--- src/rtl/wb_commit_sequencer_if.sv ---
// Retire-bundle / GPR write-port bundle for wb_commit_sequencer.
// The slave modport is the sequencer itself; master is the memory-stage / observer side.
interface wb_commit_sequencer_if;
   logic        s1_valid;
   logic [31:0] s1_pc;
   logic [4:0]  s1_dst;
   logic [31:0] s1_value;
   logic        s1_wen;
   logic        s1_exc;
   logic        s1_mtc0;
   logic        s2_valid;
   logic [31:0] s2_pc;
   logic [4:0]  s2_dst;
   logic [31:0] s2_value;
   logic        s2_wen;
   logic        s2_exc;
   logic        s2_mtc0;
   logic        in_ready;
   logic [31:0] w_pc;
   logic [4:0]  w_reg;
   logic [31:0] w_value;
   logic [3:0]  w_enable;
   logic        w_valid;
   logic [2:0]  occupancy;

   modport master (
      output s1_valid, s1_pc, s1_dst, s1_value, s1_wen, s1_exc, s1_mtc0,
      output s2_valid, s2_pc, s2_dst, s2_value, s2_wen, s2_exc, s2_mtc0,
      input  in_ready, w_pc, w_reg, w_value, w_enable, w_valid, occupancy
   );

   modport slave (
      input  s1_valid, s1_pc, s1_dst, s1_value, s1_wen, s1_exc, s1_mtc0,
      input  s2_valid, s2_pc, s2_dst, s2_value, s2_wen, s2_exc, s2_mtc0,
      output in_ready, w_pc, w_reg, w_value, w_enable, w_valid, occupancy
   );
endinterface

--- src/rtl/wb_commit_sequencer.sv ---
// Serialises two-wide retire bundles onto the single GPR write port through a commit FIFO.
// Optional WB_COMMIT_BYPASS_EN: first record of a bundle into an empty FIFO is presented at once.
module wb_commit_sequencer #(
   parameter int unsigned DEPTH = 4
) (
   input logic                   clk,
   input logic                   reset,
   wb_commit_sequencer_if.slave  bus
);
   localparam int unsigned PtrW     = $clog2(DEPTH);
   // Two free entries are needed so a full bundle never lands on the entry being read.
   localparam logic [2:0]  ReadyMax = 3'(DEPTH - 2);

   typedef struct packed {
      logic [31:0] pc;
      logic [4:0]  dst;
      logic [31:0] value;
      logic        we;
   } rec_t;

   rec_t            mem_q [DEPTH];
   logic [PtrW-1:0] rd_ptr_q, rd_ptr_d;
   logic [PtrW-1:0] wr_ptr_q, wr_ptr_d;
   logic [2:0]      count_q, count_d;
   rec_t            rec1, rec2, push_a, push_b, out_rec;
   logic [1:0]      n_push;
   logic            pop, fire, out_valid;

`ifdef WB_COMMIT_BYPASS_EN
   // Blocks bypass on the first cycle after reset so nothing is presented then.
   logic suppress_q;

   always_ff @(posedge clk) begin
      suppress_q <= reset;
   end
`endif

   assign rec1 = '{pc: bus.s1_pc, dst: bus.s1_dst, value: bus.s1_value,
                   we: bus.s1_wen && !bus.s1_exc && !bus.s1_mtc0 && (bus.s1_dst != 5'd0)};
   assign rec2 = '{pc: bus.s2_pc, dst: bus.s2_dst, value: bus.s2_value,
                   we: bus.s2_wen && !bus.s2_exc && !bus.s2_mtc0 && (bus.s2_dst != 5'd0)};

   assign bus.in_ready = (count_q <= ReadyMax);
   assign fire         = bus.in_ready && !reset && (bus.s1_valid || bus.s2_valid);

   always_comb begin
      push_a    = rec1;
      push_b    = rec2;
      n_push    = 2'd0;
      pop       = (count_q != 3'd0) && !reset;
      out_rec   = mem_q[rd_ptr_q];
      out_valid = pop;
      if (fire) begin
         if (bus.s1_valid && bus.s2_valid) begin
            n_push = 2'd2;
         end else begin
            n_push = 2'd1;
            if (!bus.s1_valid) push_a = rec2;
         end
      end
`ifdef WB_COMMIT_BYPASS_EN
      // Oldest record of the bundle goes straight out; the other (if any) is stored.
      if (fire && (count_q == 3'd0) && !suppress_q) begin
         out_rec   = push_a;
         out_valid = 1'b1;
         push_a    = push_b;
         n_push    = n_push - 2'd1;
      end
`endif
      rd_ptr_d = rd_ptr_q + PtrW'(pop);
      wr_ptr_d = wr_ptr_q + PtrW'(n_push);
      count_d  = count_q + 3'(n_push) - 3'(pop);
   end

   always_ff @(posedge clk) begin
      if (reset) begin
         rd_ptr_q <= '0;
         wr_ptr_q <= '0;
         count_q  <= '0;
      end else begin
         rd_ptr_q <= rd_ptr_d;
         wr_ptr_q <= wr_ptr_d;
         count_q  <= count_d;
      end
   end

   // Payload storage needs no reset; occupancy qualifies every read.
   always_ff @(posedge clk) begin
      if (n_push != 2'd0) mem_q[wr_ptr_q] <= push_a;
      if (n_push == 2'd2) mem_q[wr_ptr_q + PtrW'(1)] <= push_b;
   end

   assign bus.w_valid   = out_valid;
   assign bus.w_pc      = out_valid ? out_rec.pc : 32'd0;
   assign bus.w_reg     = out_valid ? out_rec.dst : 5'd0;
   assign bus.w_value   = out_valid ? out_rec.value : 32'd0;
   assign bus.w_enable  = {4{out_valid && out_rec.we}};
   assign bus.occupancy = count_q;
endmodule
--- src/flat_wrapper.sv ---
// flat-port wrapper written by rule: the top's interface ports become plain ports
module wb_commit_sequencer_flat 
#(
   parameter int unsigned DEPTH = 4
)
  (clk, reset, bus_s1_valid, bus_s1_pc, bus_s1_dst, bus_s1_value, bus_s1_wen, bus_s1_exc, bus_s1_mtc0, bus_s2_valid, bus_s2_pc, bus_s2_dst, bus_s2_value, bus_s2_wen, bus_s2_exc, bus_s2_mtc0, bus_in_ready, bus_w_pc, bus_w_reg, bus_w_value, bus_w_enable, bus_w_valid, bus_occupancy);
  wb_commit_sequencer_if bus_i ();
  input logic clk;
  input logic reset;
  input wire logic [$bits(bus_i.s1_valid)-1:0] bus_s1_valid;
  input wire logic [$bits(bus_i.s1_pc)-1:0] bus_s1_pc;
  input wire logic [$bits(bus_i.s1_dst)-1:0] bus_s1_dst;
  input wire logic [$bits(bus_i.s1_value)-1:0] bus_s1_value;
  input wire logic [$bits(bus_i.s1_wen)-1:0] bus_s1_wen;
  input wire logic [$bits(bus_i.s1_exc)-1:0] bus_s1_exc;
  input wire logic [$bits(bus_i.s1_mtc0)-1:0] bus_s1_mtc0;
  input wire logic [$bits(bus_i.s2_valid)-1:0] bus_s2_valid;
  input wire logic [$bits(bus_i.s2_pc)-1:0] bus_s2_pc;
  input wire logic [$bits(bus_i.s2_dst)-1:0] bus_s2_dst;
  input wire logic [$bits(bus_i.s2_value)-1:0] bus_s2_value;
  input wire logic [$bits(bus_i.s2_wen)-1:0] bus_s2_wen;
  input wire logic [$bits(bus_i.s2_exc)-1:0] bus_s2_exc;
  input wire logic [$bits(bus_i.s2_mtc0)-1:0] bus_s2_mtc0;
  output wire logic [$bits(bus_i.in_ready)-1:0] bus_in_ready;
  output wire logic [$bits(bus_i.w_pc)-1:0] bus_w_pc;
  output wire logic [$bits(bus_i.w_reg)-1:0] bus_w_reg;
  output wire logic [$bits(bus_i.w_value)-1:0] bus_w_value;
  output wire logic [$bits(bus_i.w_enable)-1:0] bus_w_enable;
  output wire logic [$bits(bus_i.w_valid)-1:0] bus_w_valid;
  output wire logic [$bits(bus_i.occupancy)-1:0] bus_occupancy;
  assign bus_i.s1_valid = bus_s1_valid;
  assign bus_i.s1_pc = bus_s1_pc;
  assign bus_i.s1_dst = bus_s1_dst;
  assign bus_i.s1_value = bus_s1_value;
  assign bus_i.s1_wen = bus_s1_wen;
  assign bus_i.s1_exc = bus_s1_exc;
  assign bus_i.s1_mtc0 = bus_s1_mtc0;
  assign bus_i.s2_valid = bus_s2_valid;
  assign bus_i.s2_pc = bus_s2_pc;
  assign bus_i.s2_dst = bus_s2_dst;
  assign bus_i.s2_value = bus_s2_value;
  assign bus_i.s2_wen = bus_s2_wen;
  assign bus_i.s2_exc = bus_s2_exc;
  assign bus_i.s2_mtc0 = bus_s2_mtc0;
  assign bus_in_ready = bus_i.in_ready;
  assign bus_w_pc = bus_i.w_pc;
  assign bus_w_reg = bus_i.w_reg;
  assign bus_w_value = bus_i.w_value;
  assign bus_w_enable = bus_i.w_enable;
  assign bus_w_valid = bus_i.w_valid;
  assign bus_occupancy = bus_i.occupancy;
  wb_commit_sequencer #(.DEPTH(DEPTH)) u_core (.clk(clk), .reset(reset), .bus(bus_i));
endmodule
--- config.mk ---
export PLATFORM = ihp-sg13g2
export DESIGN_NAME = wb_commit_sequencer_flat
export DESIGN_NICKNAME = d
export VERILOG_FILES = /design/src/rtl/wb_commit_sequencer_if.sv /design/src/rtl/wb_commit_sequencer.sv /design/src/flat_wrapper.sv
export SDC_FILE = /design/constraint.sdc
export NUM_CORES = 1
export LEC_CHECK = 0
export ABC_AREA = 1
export BUFFER_PORTS_ARGS = -buffer_cell sg13g2_buf_2
export CORE_MARGIN = 20
export CORE_UTILIZATION = 55
export DETAILED_ROUTE_END_ITERATION = 12
export GPL_TIMING_DRIVEN = 0
export PLACE_DENSITY_LB_ADDON = 0.15
export SLEW_MARGIN = 15
export SYNTH_ARGS = -nofsm -noshare
export SYNTH_HDL_FRONTEND = slang
export SYNTH_SLANG_ARGS = --single-unit
--- constraint.sdc ---
create_clock -name clk -period 1.25 [get_ports clk]
set_input_delay 0.1875 -clock clk [delete_from_list [all_inputs] [get_ports clk]]
set_output_delay 0.1875 -clock clk [all_outputs]
set_load 0.01 [all_outputs]
Word-level counts from Yosys, hierarchy flattened
Memory sizes are Yosys's and may differ from the RTL's. A register that Yosys moved wholly into a read port is not among the register bits.
Index checks and enable logic that the tools add are counted.
{"block": "classes", "n_eq_ne": 1, "muxes": 13, "add_sub_neg": 5, "reduce_logical": 21, "magnitude_cmp": 1}
{"op": "$mux W70", "count": 3}
{"op": "$mux W32", "count": 2}
{"op": "$logic_and A1 B1 Y1", "count": 11}
{"op": "$reduce_bool A5 Y1", "count": 2}
{"op": "$mux W2", "count": 3}
{"op": "$logic_not A1 Y1", "count": 5}
{"op": "$mux W5", "count": 1}
{"op": "$mux W1", "count": 4}
{"op": "$add A3 B2 Y3", "count": 1}
{"op": "$le A3 B2 Y1 const B", "count": 1}
{"op": "$reduce_bool A3 Y1", "count": 1}
{"op": "$sub A3 B1 Y3", "count": 1}
{"op": "$add A2 B1 Y2", "count": 1}
{"op": "$add A2 B1 Y2 const B", "count": 1}
{"op": "$add A2 B2 Y2", "count": 1}
{"op": "$eq A2 B2 Y1 const B", "count": 1}
{"op": "$reduce_bool A2 Y1", "count": 1}
{"op": "$logic_or A1 B1 Y1", "count": 1}
{"block": "totals", "out_inout_bits": 78, "in_bits": 148, "mem_bits_rw": 280, "elab_cells": 45, "mem_count": 1, "register_bits": 7}
{"memory": "u_core.mem_q", "words": 4, "word_bits": 70, "rd": 1, "rd_ports_with_merged_regs": 1, "wr": 2, "line_no": "wb_commit_sequencer.sv:21", "text": "rec_t mem_q [DEPTH];"}

Longest topological paths before layout
Gate-level depths: netlist (run 1).
{"block": "logic_depth", "depth_word": 7, "depth_mapped": 12, "mapped_depth_nobuf": 9}

Worst setup path after synthesis (run 1)
Ideal clock, no wire load.
{"block": "synth_path", "kind": "register to output", "start": "reg u_core.count_q[1], in the netlist u_core.bus.occupancy[1]", "end": "out bus_w_enable[1]", "n_path_buf": 3, "path_slack_ps": 3, "t_arrival_ps": 1060, "required_time_ps": 1062, "stages_incl_launch_ff": 8, "path_cell_list": "dfrbpq_1 > inv_1 > a21oi_1 > inv_1 > buf_1 > buf_1 > a21oi_1 > buf_1"}
{"block": "synth_between", "elab_chain_len": 3}
{"item": "start, declared", "line_no": "wb_commit_sequencer.sv:24", "text": "logic [2:0] count_q, count_d;"}
{"item": "start signal, assigned", "line_no": "wb_commit_sequencer.sv:83", "text": "count_q <= count_d;"}
{"item": "$reduce_bool A3 Y1", "line_no": "wb_commit_sequencer.sv:50", "text": "pop = (count_q != 3'd0) && !reset;"}
{"item": "$logic_and A1 B1 Y1", "line_no": "wb_commit_sequencer.sv:50"}
{"item": "net bus_w_valid", "line_no": "flat_wrapper.sv:29", "text": "output wire logic [$bits(bus_i.w_valid)-1:0] bus_w_valid;"}
{"item": "$logic_and A1 B1 Y1", "line_no": "wb_commit_sequencer.sv:97", "text": "assign bus.w_enable = {4{out_valid && out_rec.we}};"}
{"item": "end, declared", "line_no": "flat_wrapper.sv:28", "text": "output wire logic [$bits(bus_i.w_enable)-1:0] bus_w_enable;"}
The timed path passes the listed nets, and every way through them passes these cells.

==> flow_results.xml, run 1 <==
<?xml version="1.0" encoding="UTF-8"?>
<metrics>
  <group name="drt">
    <metric name="detail_route.wirelength.metal2" unit="um">57700</metric>
    <metric name="viasPerCell" unit="">7.29</metric>
    <metric name="wire_per_inst" unit="um">43.4</metric>
    <metric name="postRouteAntennaNets" unit="">0</metric>
    <metric name="remaining_drc_errors" unit="">0</metric>
    <metric name="metal4_wirelength_from_detailed_routing" unit="um">36700</metric>
    <metric name="finalWirelength" unit="um">151000</metric>
    <metric name="drt_iter0_drc" unit="">3827</metric>
    <metric name="route.vias.total" unit="">25400</metric>
    <metric name="routed-wl-metal3" unit="um">54600</metric>
    <metric name="detailedRoute.firstPassIterationCount" unit="">6</metric>
  </group>
  <group name="grt">
    <metric name="grt_first_pass_wirelength" unit="um">183000</metric>
    <metric name="antenna_found_initial" unit="">0</metric>
    <metric name="first_global_vias" unit="">21900</metric>
    <metric name="grt.total_usage" unit="%">20.4</metric>
    <metric name="grt_max_degree" unit="">9</metric>
    <metric name="globalRouteOverflowTotal" unit="">0</metric>
  </group>
  <group name="critical_path">
    <metric name="crit_path_max_incr_delay" unit="ns">0.21</metric>
    <metric name="criticalPathCategory" unit="">register to register</metric>
    <metric name="critical_path.slowest_cell" unit="">dfrbpq_2</metric>
    <metric name="critical_path.n_buffers_inverters" unit="">6</metric>
    <metric name="worst_setup_path_end_kind" unit="">register</metric>
    <metric name="critical_path.cell_chain" unit="">a21oi_2, nand2_2, nor2_2, buf_2, nand2_2, nor2_2, buf_8, nor2_2, buf_8, buf_16, buf_16, buf_16, nand2_2, nand3_1</metric>
    <metric name="cp_data_arrival_time" unit="ns">1.95</metric>
    <metric name="critPathMaxFanout" unit="">8</metric>
    <metric name="cp-start-kind" unit="">register</metric>
    <metric name="critical_path.top_delay_family" unit="">simple AND/OR/NAND/NOR gates</metric>
    <metric name="cp_data_required_time" unit="ns">1.42</metric>
  </group>
  <group name="logic_synthesis">
    <metric name="post_synth_num_cell_types" unit="">22</metric>
    <metric name="number_of_flip_flops_and_latches_in_the_synthesized_netlist" unit="">287</metric>
    <metric name="sequential_to_total_area_share_from_yosys_stat" unit="%">43.0</metric>
    <metric name="postSynthAreaPerCell" unit="sq um">12.7</metric>
    <metric name="syn-instance-count" unit="">2580</metric>
    <metric name="yosys.area.top_type" unit="">dfrbpq_1</metric>
    <metric name="synth_top_cell_area_share" unit="%">43.0</metric>
    <metric name="synthesis.area" unit="sq mm">0.0327</metric>
    <metric name="netlist_top_cells_area" unit="">dfrbpq_1, nand2_1, nand3_1, a21oi_1, nand2b_1</metric>
    <metric name="leading_register_cell_type_out_of_synthesis" unit="">dfrbpq_1</metric>
    <metric name="synth_commonest_cells" unit="">nand2_1, nand3_1, dfrbpq_1, a21oi_1, inv_1</metric>
    <metric name="synth_most_common_cell" unit="">nand2_1</metric>
    <metric name="synthesis.yosys.warnings" unit="">1</metric>
  </group>
  <group name="placed_design">
    <metric name="port_buffers" unit="">224</metric>
    <metric name="gpl_congestion" unit="">0.529</metric>
    <metric name="place.detailed.hpwl" unit="um">79600</metric>
    <metric name="postPlaceCellArea" unit="sq mm">0.0381</metric>
  </group>
  <group name="die">
    <metric name="placeableCoreArea" unit="sq mm">0.0580</metric>
    <metric name="boundaryPins" unit="">226</metric>
    <metric name="std_cell_rows" unit="">63</metric>
    <metric name="initial_core_util" unit="%">56.5</metric>
    <metric name="fp.dieArea" unit="sq mm">0.0806</metric>
    <metric name="fp.dieW" unit="um">284</metric>
    <metric name="well_tap_count" unit="">0</metric>
    <metric name="vertical_extent_of_the_die" unit="um">284</metric>
  </group>
  <group name="pwr">
    <metric name="power_per_cell_area" unit="mW/mm^2">690</metric>
    <metric name="max-vdd-ir-drop" unit="V">0.0173</metric>
    <metric name="power.leakage" unit="nW">1100</metric>
    <metric name="finalPower" unit="mW">34.9</metric>
  </group>
  <group name="final_layout">
    <metric name="register_area" unit="sq mm">0.0141</metric>
    <metric name="design.final.nets" unit="">3634</metric>
    <metric name="multi_input_area" unit="sq mm">0.0174</metric>
    <metric name="antennaDiodeCount" unit="">0</metric>
    <metric name="finish.instance_area" unit="sq mm">0.0506</metric>
    <metric name="area.growth.synth_to_final" unit="%">54.6</metric>
    <metric name="post_route_cells_drive_above_1_share" unit="%">34.0</metric>
    <metric name="finalCoreUtilization" unit="%">87.3</metric>
    <metric name="nFillCells" unit="">1547</metric>
  </group>
  <group name="sta">
    <metric name="drv_fanout" unit="">0</metric>
    <metric name="max_slew_margin" unit="%">87.5</metric>
    <metric name="hold_viol_final" unit="">0</metric>
    <metric name="fin_tns_setup" unit="ns">-127.84</metric>
    <metric name="timing.fmax" unit="GHz">0.561</metric>
    <metric name="report.final.slew_viol_count" unit="">0</metric>
    <metric name="layout_worst_path_cycle_share" unit="%">143</metric>
    <metric name="clock-skew-final" unit="ns">0.0148</metric>
    <metric name="setup_viol_count_final" unit="">357</metric>
    <metric name="tightest_slew" unit="ns">0.314</metric>
    <metric name="layout_setup_ws" unit="ns">-0.534</metric>
    <metric name="rsz0062_at_grt" unit="">true</metric>
    <metric name="finalCriticalPeriod" unit="ns">1.78</metric>
  </group>
  <group name="clocking">
    <metric name="cts_buffer_depth" unit="">3</metric>
    <metric name="path_clk_slew" unit="ns">0.03</metric>
    <metric name="clock_latency_of_the_later_clocked_register_in_the_worst_skew_pair" unit="ns">0.33</metric>
    <metric name="tritoncts" unit="">done</metric>
    <metric name="cts.root.buffer_cell" unit="">buf_8</metric>
    <metric name="numCtsBuffers" unit="">45</metric>
    <metric name="cts_max_level" unit="">3</metric>
    <metric name="cts_num_sinks" unit="">287</metric>
  </group>
  <group name="outcome">
    <metric name="violations" unit="">setup timing</metric>
    <metric name="outcome" unit="">complete, but fails checks</metric>
  </group>
  <group name="job">
    <metric name="max-cap-violations" unit="">0</metric>
  </group>
  <group name="worst_hold_path">
    <metric name="hp-class" unit="">input pin to register</metric>
  </group>
</metrics>
-- sequential cells by signal, summed over array words and instances (netlist names) --
signal and cells:
u_core.wr_ptr_q 2, u_core.bus.occupancy 3, u_core.rd_ptr_q 2, u_core.mem_q 280
-- timing repair --
item / 4_1_cts / 5_1_grt
setup buffers: 150 / 70
hold buffers: 1 / 0
endpoints found under the setup margin: 356 / 356
pin swaps: 172 / 133
resized for setup: 974 / 396
endpoints found under the hold margin: 3 / 0
-- path summary, 6_finish.rpt --
check | from | endpoint | slack, ns | cells past startpoint
max | u_core.bus.occupancy[1] | u_core.mem_q[2][36] | -0.53 | 14
min reg2reg | u_core.mem_q[3][18] | u_core.mem_q[3][18] | 0.29 | 2
min | bus_s2_pc[19] | u_core.mem_q[0][57] | 0.08 | 3
max reg2reg | u_core.bus.occupancy[1] | u_core.mem_q[2][36] | -0.53 | 14
-- power by group --
part / internal, mW / total, mW / switching, mW
combinational: 3.95 / 8.73 / 4.78
sequential: 16.3 / 17.8 / 1.48
clock: 5.17 / 8.39 / 3.22
-- tightest hold or removal path, cell delays in order --
cell and delay, ns:
buf_2 0.07, nand2_1 0.04, nand3_1 0.06
-- cell families after synthesis --
group	after synthesis	synth area share [%]
DFF	287	43.0
other	1	0.0222
and+or+nand+nor	1580	37.9
AOI/OAI and AO/OA	342	9.51
buffers and inverters	370	9.58
-- per-stage QoR --
step                instances  hold WS (ns)  worst slack, ns
floorplan                2866         0.269          0.00276
global placement         3090         0.278           -0.523
detailed placement       3261         0.281            -1.10
CTS                      3454        0.0442           -0.313
global route             3489        0.0531           -0.571
finish                   3489        0.0835           -0.534
-- cell type report --
type / instances / area share (%)
buffer: 164 / 6.72
clock buffer: 49 / 4.01
clock inverter: 1 / 0.0108
inverter: 187 / 2.28
multi-input combinational: 1922 / 34.4
sequential: 287 / 27.8
tie: 287 / 4.12
timing repair buffer: 592 / 20.6
-- routing by layer --
| metal | global-route usage (%) | share of wire, % | up-vias |
|---|---|---|---|
| Metal5 | 0.0554 | 1.5 | - |
| Metal4 | 9.15 | 24 | 417 |
| Metal3 | 27.6 | 36 | 3578 |
| Metal2 | 48.2 | 38 | 11400 |
| Metal1 | - | - | 9978 |
-- placed cells by master (no fill, tap or decap), drive strengths merged --
cell type    synthesis  layout
tiehi                1     287
nor2b                3       3
nand3              343     343
o21ai              106     106
nor3                11      11
nor2                22      22
a21oi              236     236
and3                 1       1
dfrbpq             287     287
nand2             1058    1058
inv                187     188
buf                183     804
dlygate4sd3          0       1
nand2b             142     142
No activity file was read; power rests on OpenSTA's default activity.
==> run 2: changes to the inputs <==
--- a/config.mk
+++ b/config.mk
@@ -12,6 +12,7 @@
 export DETAILED_ROUTE_END_ITERATION = 12
 export GPL_TIMING_DRIVEN = 0
 export PLACE_DENSITY_LB_ADDON = 0.15
+export SKIP_LAST_GASP = 1
 export SLEW_MARGIN = 15
 export SYNTH_ARGS = -nofsm -noshare
 export SYNTH_HDL_FRONTEND = slang
==> run 2 against run 1 <==
The flow still finishes with violations (setup timing). Cell count up 0.52%. Total power up 1.8%. Setup slack worse by 0.061 ns. Via count up 3.6%. Die area unchanged. Critical path depth up 2. Hold slack worse by 0.0072 ns. Maximum frequency down 3.3%. Critical path type unchanged. Critical endpoint is now u_core.bus.occupancy[1].
==> flow_results.xml, run 2 (synthesis results as in run 1) <==
<?xml version="1.0" encoding="UTF-8"?>
<metrics>
  <group name="pwr">
    <metric name="seq_power_share" unit="%">50.2</metric>
    <metric name="pwr-share-clk" unit="%">23.8</metric>
    <metric name="power_switching" unit="mW">9.91</metric>
    <metric name="pwr-share-comb" unit="%">25.9</metric>
    <metric name="power.internal" unit="mW">25.6</metric>
    <metric name="switching_share" unit="%">27.9</metric>
    <metric name="max-vdd-ir-drop" unit="V">0.0179</metric>
    <metric name="power_per_cell_area" unit="mW/mm^2">682</metric>
    <metric name="power.leakage" unit="nW">1090</metric>
  </group>
  <group name="final_layout">
    <metric name="most-common-layout-cells" unit="">nand2_1, nand2_2, nand3_1</metric>
    <metric name="finalCoreUtilization" unit="%">89.9</metric>
    <metric name="largest_register_ff_count" unit="">280</metric>
    <metric name="layout.cells.most_common" unit="">nand2_1</metric>
    <metric name="finish.instance_area" unit="sq mm">0.0521</metric>
    <metric name="post_route_cells_drive_above_1_share" unit="%">38.4</metric>
    <metric name="antennaDiodeCount" unit="">0</metric>
    <metric name="post_route_insts_no_fill" unit="">3507</metric>
    <metric name="registers.top_by_ff_count" unit="">u_core.mem_q</metric>
    <metric name="area.growth.synth_to_final" unit="%">59.2</metric>
    <metric name="design.final.nets" unit="">3652</metric>
  </group>
  <group name="clocking">
    <metric name="cts_num_sinks" unit="">287</metric>
    <metric name="path_clk_slew" unit="ns">0.03</metric>
    <metric name="clock_latency_of_the_later_clocked_register_in_the_worst_skew_pair" unit="ns">0.33</metric>
    <metric name="cts_max_level" unit="">3</metric>
    <metric name="cts_buffer_depth" unit="">3</metric>
    <metric name="cts.root.buffer_cell" unit="">buf_8</metric>
    <metric name="numCtsBuffers" unit="">45</metric>
    <metric name="tritoncts" unit="">done</metric>
  </group>
  <group name="drt">
    <metric name="postRouteAntennaNets" unit="">0</metric>
    <metric name="detailedRoute.firstPassIterationCount" unit="">8</metric>
    <metric name="route.vias.total" unit="">26300</metric>
    <metric name="wire_per_inst" unit="um">45.5</metric>
    <metric name="remaining_drc_errors" unit="">0</metric>
    <metric name="viasPerCell" unit="">7.51</metric>
    <metric name="finalWirelength" unit="um">159000</metric>
    <metric name="drt_iter0_drc" unit="">3960</metric>
  </group>
  <group name="job">
    <metric name="max-cap-violations" unit="">0</metric>
  </group>
  <group name="critical_path">
    <metric name="critPathLaunch" unit="">u_core.bus.occupancy[2]</metric>
    <metric name="cp_data_arrival_time" unit="ns">2.03</metric>
    <metric name="cp_data_required_time" unit="ns">1.43</metric>
    <metric name="critPathMaxFanout" unit="">4</metric>
    <metric name="worst_setup_path_end_kind" unit="">register</metric>
    <metric name="regToRegStartpoint" unit="">u_core.bus.occupancy[2]</metric>
    <metric name="cp-start-kind" unit="">register</metric>
    <metric name="criticalPathCategory" unit="">register to register</metric>
    <metric name="reg2regPathDepth" unit="">16</metric>
  </group>
  <group name="grt">
    <metric name="grt_max_degree" unit="">9</metric>
    <metric name="grt_first_pass_wirelength" unit="um">182000</metric>
    <metric name="grt.total_usage" unit="%">20.3</metric>
    <metric name="antenna_found_initial" unit="">0</metric>
    <metric name="first_global_vias" unit="">21700</metric>
    <metric name="globalRouteOverflowTotal" unit="">0</metric>
  </group>
  <group name="die">
    <metric name="fp.dieArea" unit="sq mm">0.0806</metric>
    <metric name="well_tap_count" unit="">0</metric>
    <metric name="fp.dieW" unit="um">284</metric>
    <metric name="placeableCoreArea" unit="sq mm">0.0580</metric>
    <metric name="initial_core_util" unit="%">56.5</metric>
    <metric name="std_cell_rows" unit="">63</metric>
    <metric name="boundaryPins" unit="">226</metric>
    <metric name="vertical_extent_of_the_die" unit="um">284</metric>
  </group>
  <group name="sta">
    <metric name="report.final.slew_viol_count" unit="">0</metric>
    <metric name="max_slew_margin" unit="%">86.3</metric>
    <metric name="fin_tns_setup" unit="ns">-130.22</metric>
    <metric name="clock-skew-final" unit="ns">0.0165</metric>
    <metric name="hold_viol_final" unit="">0</metric>
    <metric name="layout_worst_path_cycle_share" unit="%">148</metric>
    <metric name="layout_setup_ws" unit="ns">-0.595</metric>
    <metric name="setup_viol_count_final" unit="">356</metric>
    <metric name="tightest_slew" unit="ns">0.343</metric>
    <metric name="finalCriticalPeriod" unit="ns">1.84</metric>
    <metric name="drv_fanout" unit="">0</metric>
    <metric name="timing.fmax" unit="GHz">0.542</metric>
    <metric name="rsz0062_at_grt" unit="">true</metric>
  </group>
  <group name="placed_design">
    <metric name="port_buffers" unit="">224</metric>
    <metric name="gpl_congestion" unit="">0.529</metric>
    <metric name="postPlaceCellArea" unit="sq mm">0.0381</metric>
    <metric name="place.detailed.hpwl" unit="um">79600</metric>
    <metric name="placedCellCount" unit="">3261</metric>
  </group>
  <group name="worst_hold_path">
    <metric name="holdCritStartpoint" unit="">bus_s2_value[13]</metric>
    <metric name="holdPathStages" unit="">3</metric>
    <metric name="hp-class" unit="">input pin to register</metric>
  </group>
  <group name="outcome">
    <metric name="violations" unit="">setup timing</metric>
    <metric name="outcome" unit="">complete, but fails checks</metric>
  </group>
</metrics>
[run 2: cell types whose count changed in the layout (fill, tap and decap cells not counted), moves of 5 or more]
cell	before	now
a21oi_1	145	151
buf_16	167	195
a21oi_2	91	85
inv_1	170	161
buf_2	298	303
nand2_1	673	541
inv_2	9	17
nand2_2	385	517
buf_8	170	160
[run 2: what timing repair did]
item | 4_1_cts | 5_1_grt
pin swaps | 162 | 227
gates cloned | 0 | 0
resized for setup | 923 | 683
setup buffers | 150 | 99
hold buffers | 1 | 0
setup endpoints to repair | 356 | 356
endpoints found under the hold margin | 3 | 0
[run 2: layout make-up]
type | instances | area [sq um]
plain buffers | 157 | 3520
clock buffers | 49 | 2030
clock inverters | 1 | 5.44
fillers | 1259 | 5850
inverters | 187 | 1200
multi-input cells | 1922 | 17900
flip-flops and latches | 287 | 14100
tie cells | 287 | 2080
repair buffers | 617 | 11300
[run 2: worst paths after layout]
path | end | slack (ns)
worst max-delay path | u_core.bus.occupancy[1] | -0.59
worst min-delay path | u_core.mem_q[2][14] | 0.08
worst max register to register | u_core.bus.occupancy[1] | -0.59
worst min register to register | u_core.mem_q[3][18] | 0.29
[run 2: through the flow]
stage,power [mW],setup WS [ns],hold WS (ns)
6_report,35.5,-0.595,0.0763
5_1_grt,36.0,-0.574,0.0615
4_1_cts,32.1,-0.313,0.0442
3_5_place_dp,22.5,-1.10,0.281
3_3_place_gp,22.0,-0.523,0.278
2_1_floorplan,20.5,0.00276,0.269
[run 2: critical path, cell delays in order, from the launching register on]
cell and delay, ns:
dfrbpq_2 0.21, a21oi_2 0.12, nand2_2 0.10, nor2_2 0.10, buf_1 0.10, buf_1 0.10
buf_1 0.10, buf_1 0.09, buf_1 0.07, buf_1 0.08, buf_1 0.10, buf_1 0.10
nand2_2 0.08, nand2_1 0.06, nand2_1 0.08, nor2b_1 0.10, nor2b_1 0.09
[run 2: layer usage]
| metal | wire length, um | track usage (%) | vias up |
|---|---|---|---|
| Metal4 | 41100 | 9.87 | 453 |
| Metal2 | 59200 | 47.1 | 11800 |
| Metal5 | 2730 | 0.132 | - |
| Metal1 | - | - | 10000 |
| Metal3 | 56500 | 27.3 | 4019 |
[run 2: power by group through the flow]
stage | Clock, mW | Sequential [mW] | Combinational [mW]
6_report | 8.47 | 17.9 | 9.21
5_1_grt | 8.59 | 17.9 | 9.47
4_1_cts | 8.01 | 17.3 | 6.81
3_5_place_dp | 0 | 17.3 | 5.25
3_3_place_gp | 0 | 17.2 | 4.83
2_1_floorplan | 0 | 17.0 | 3.52
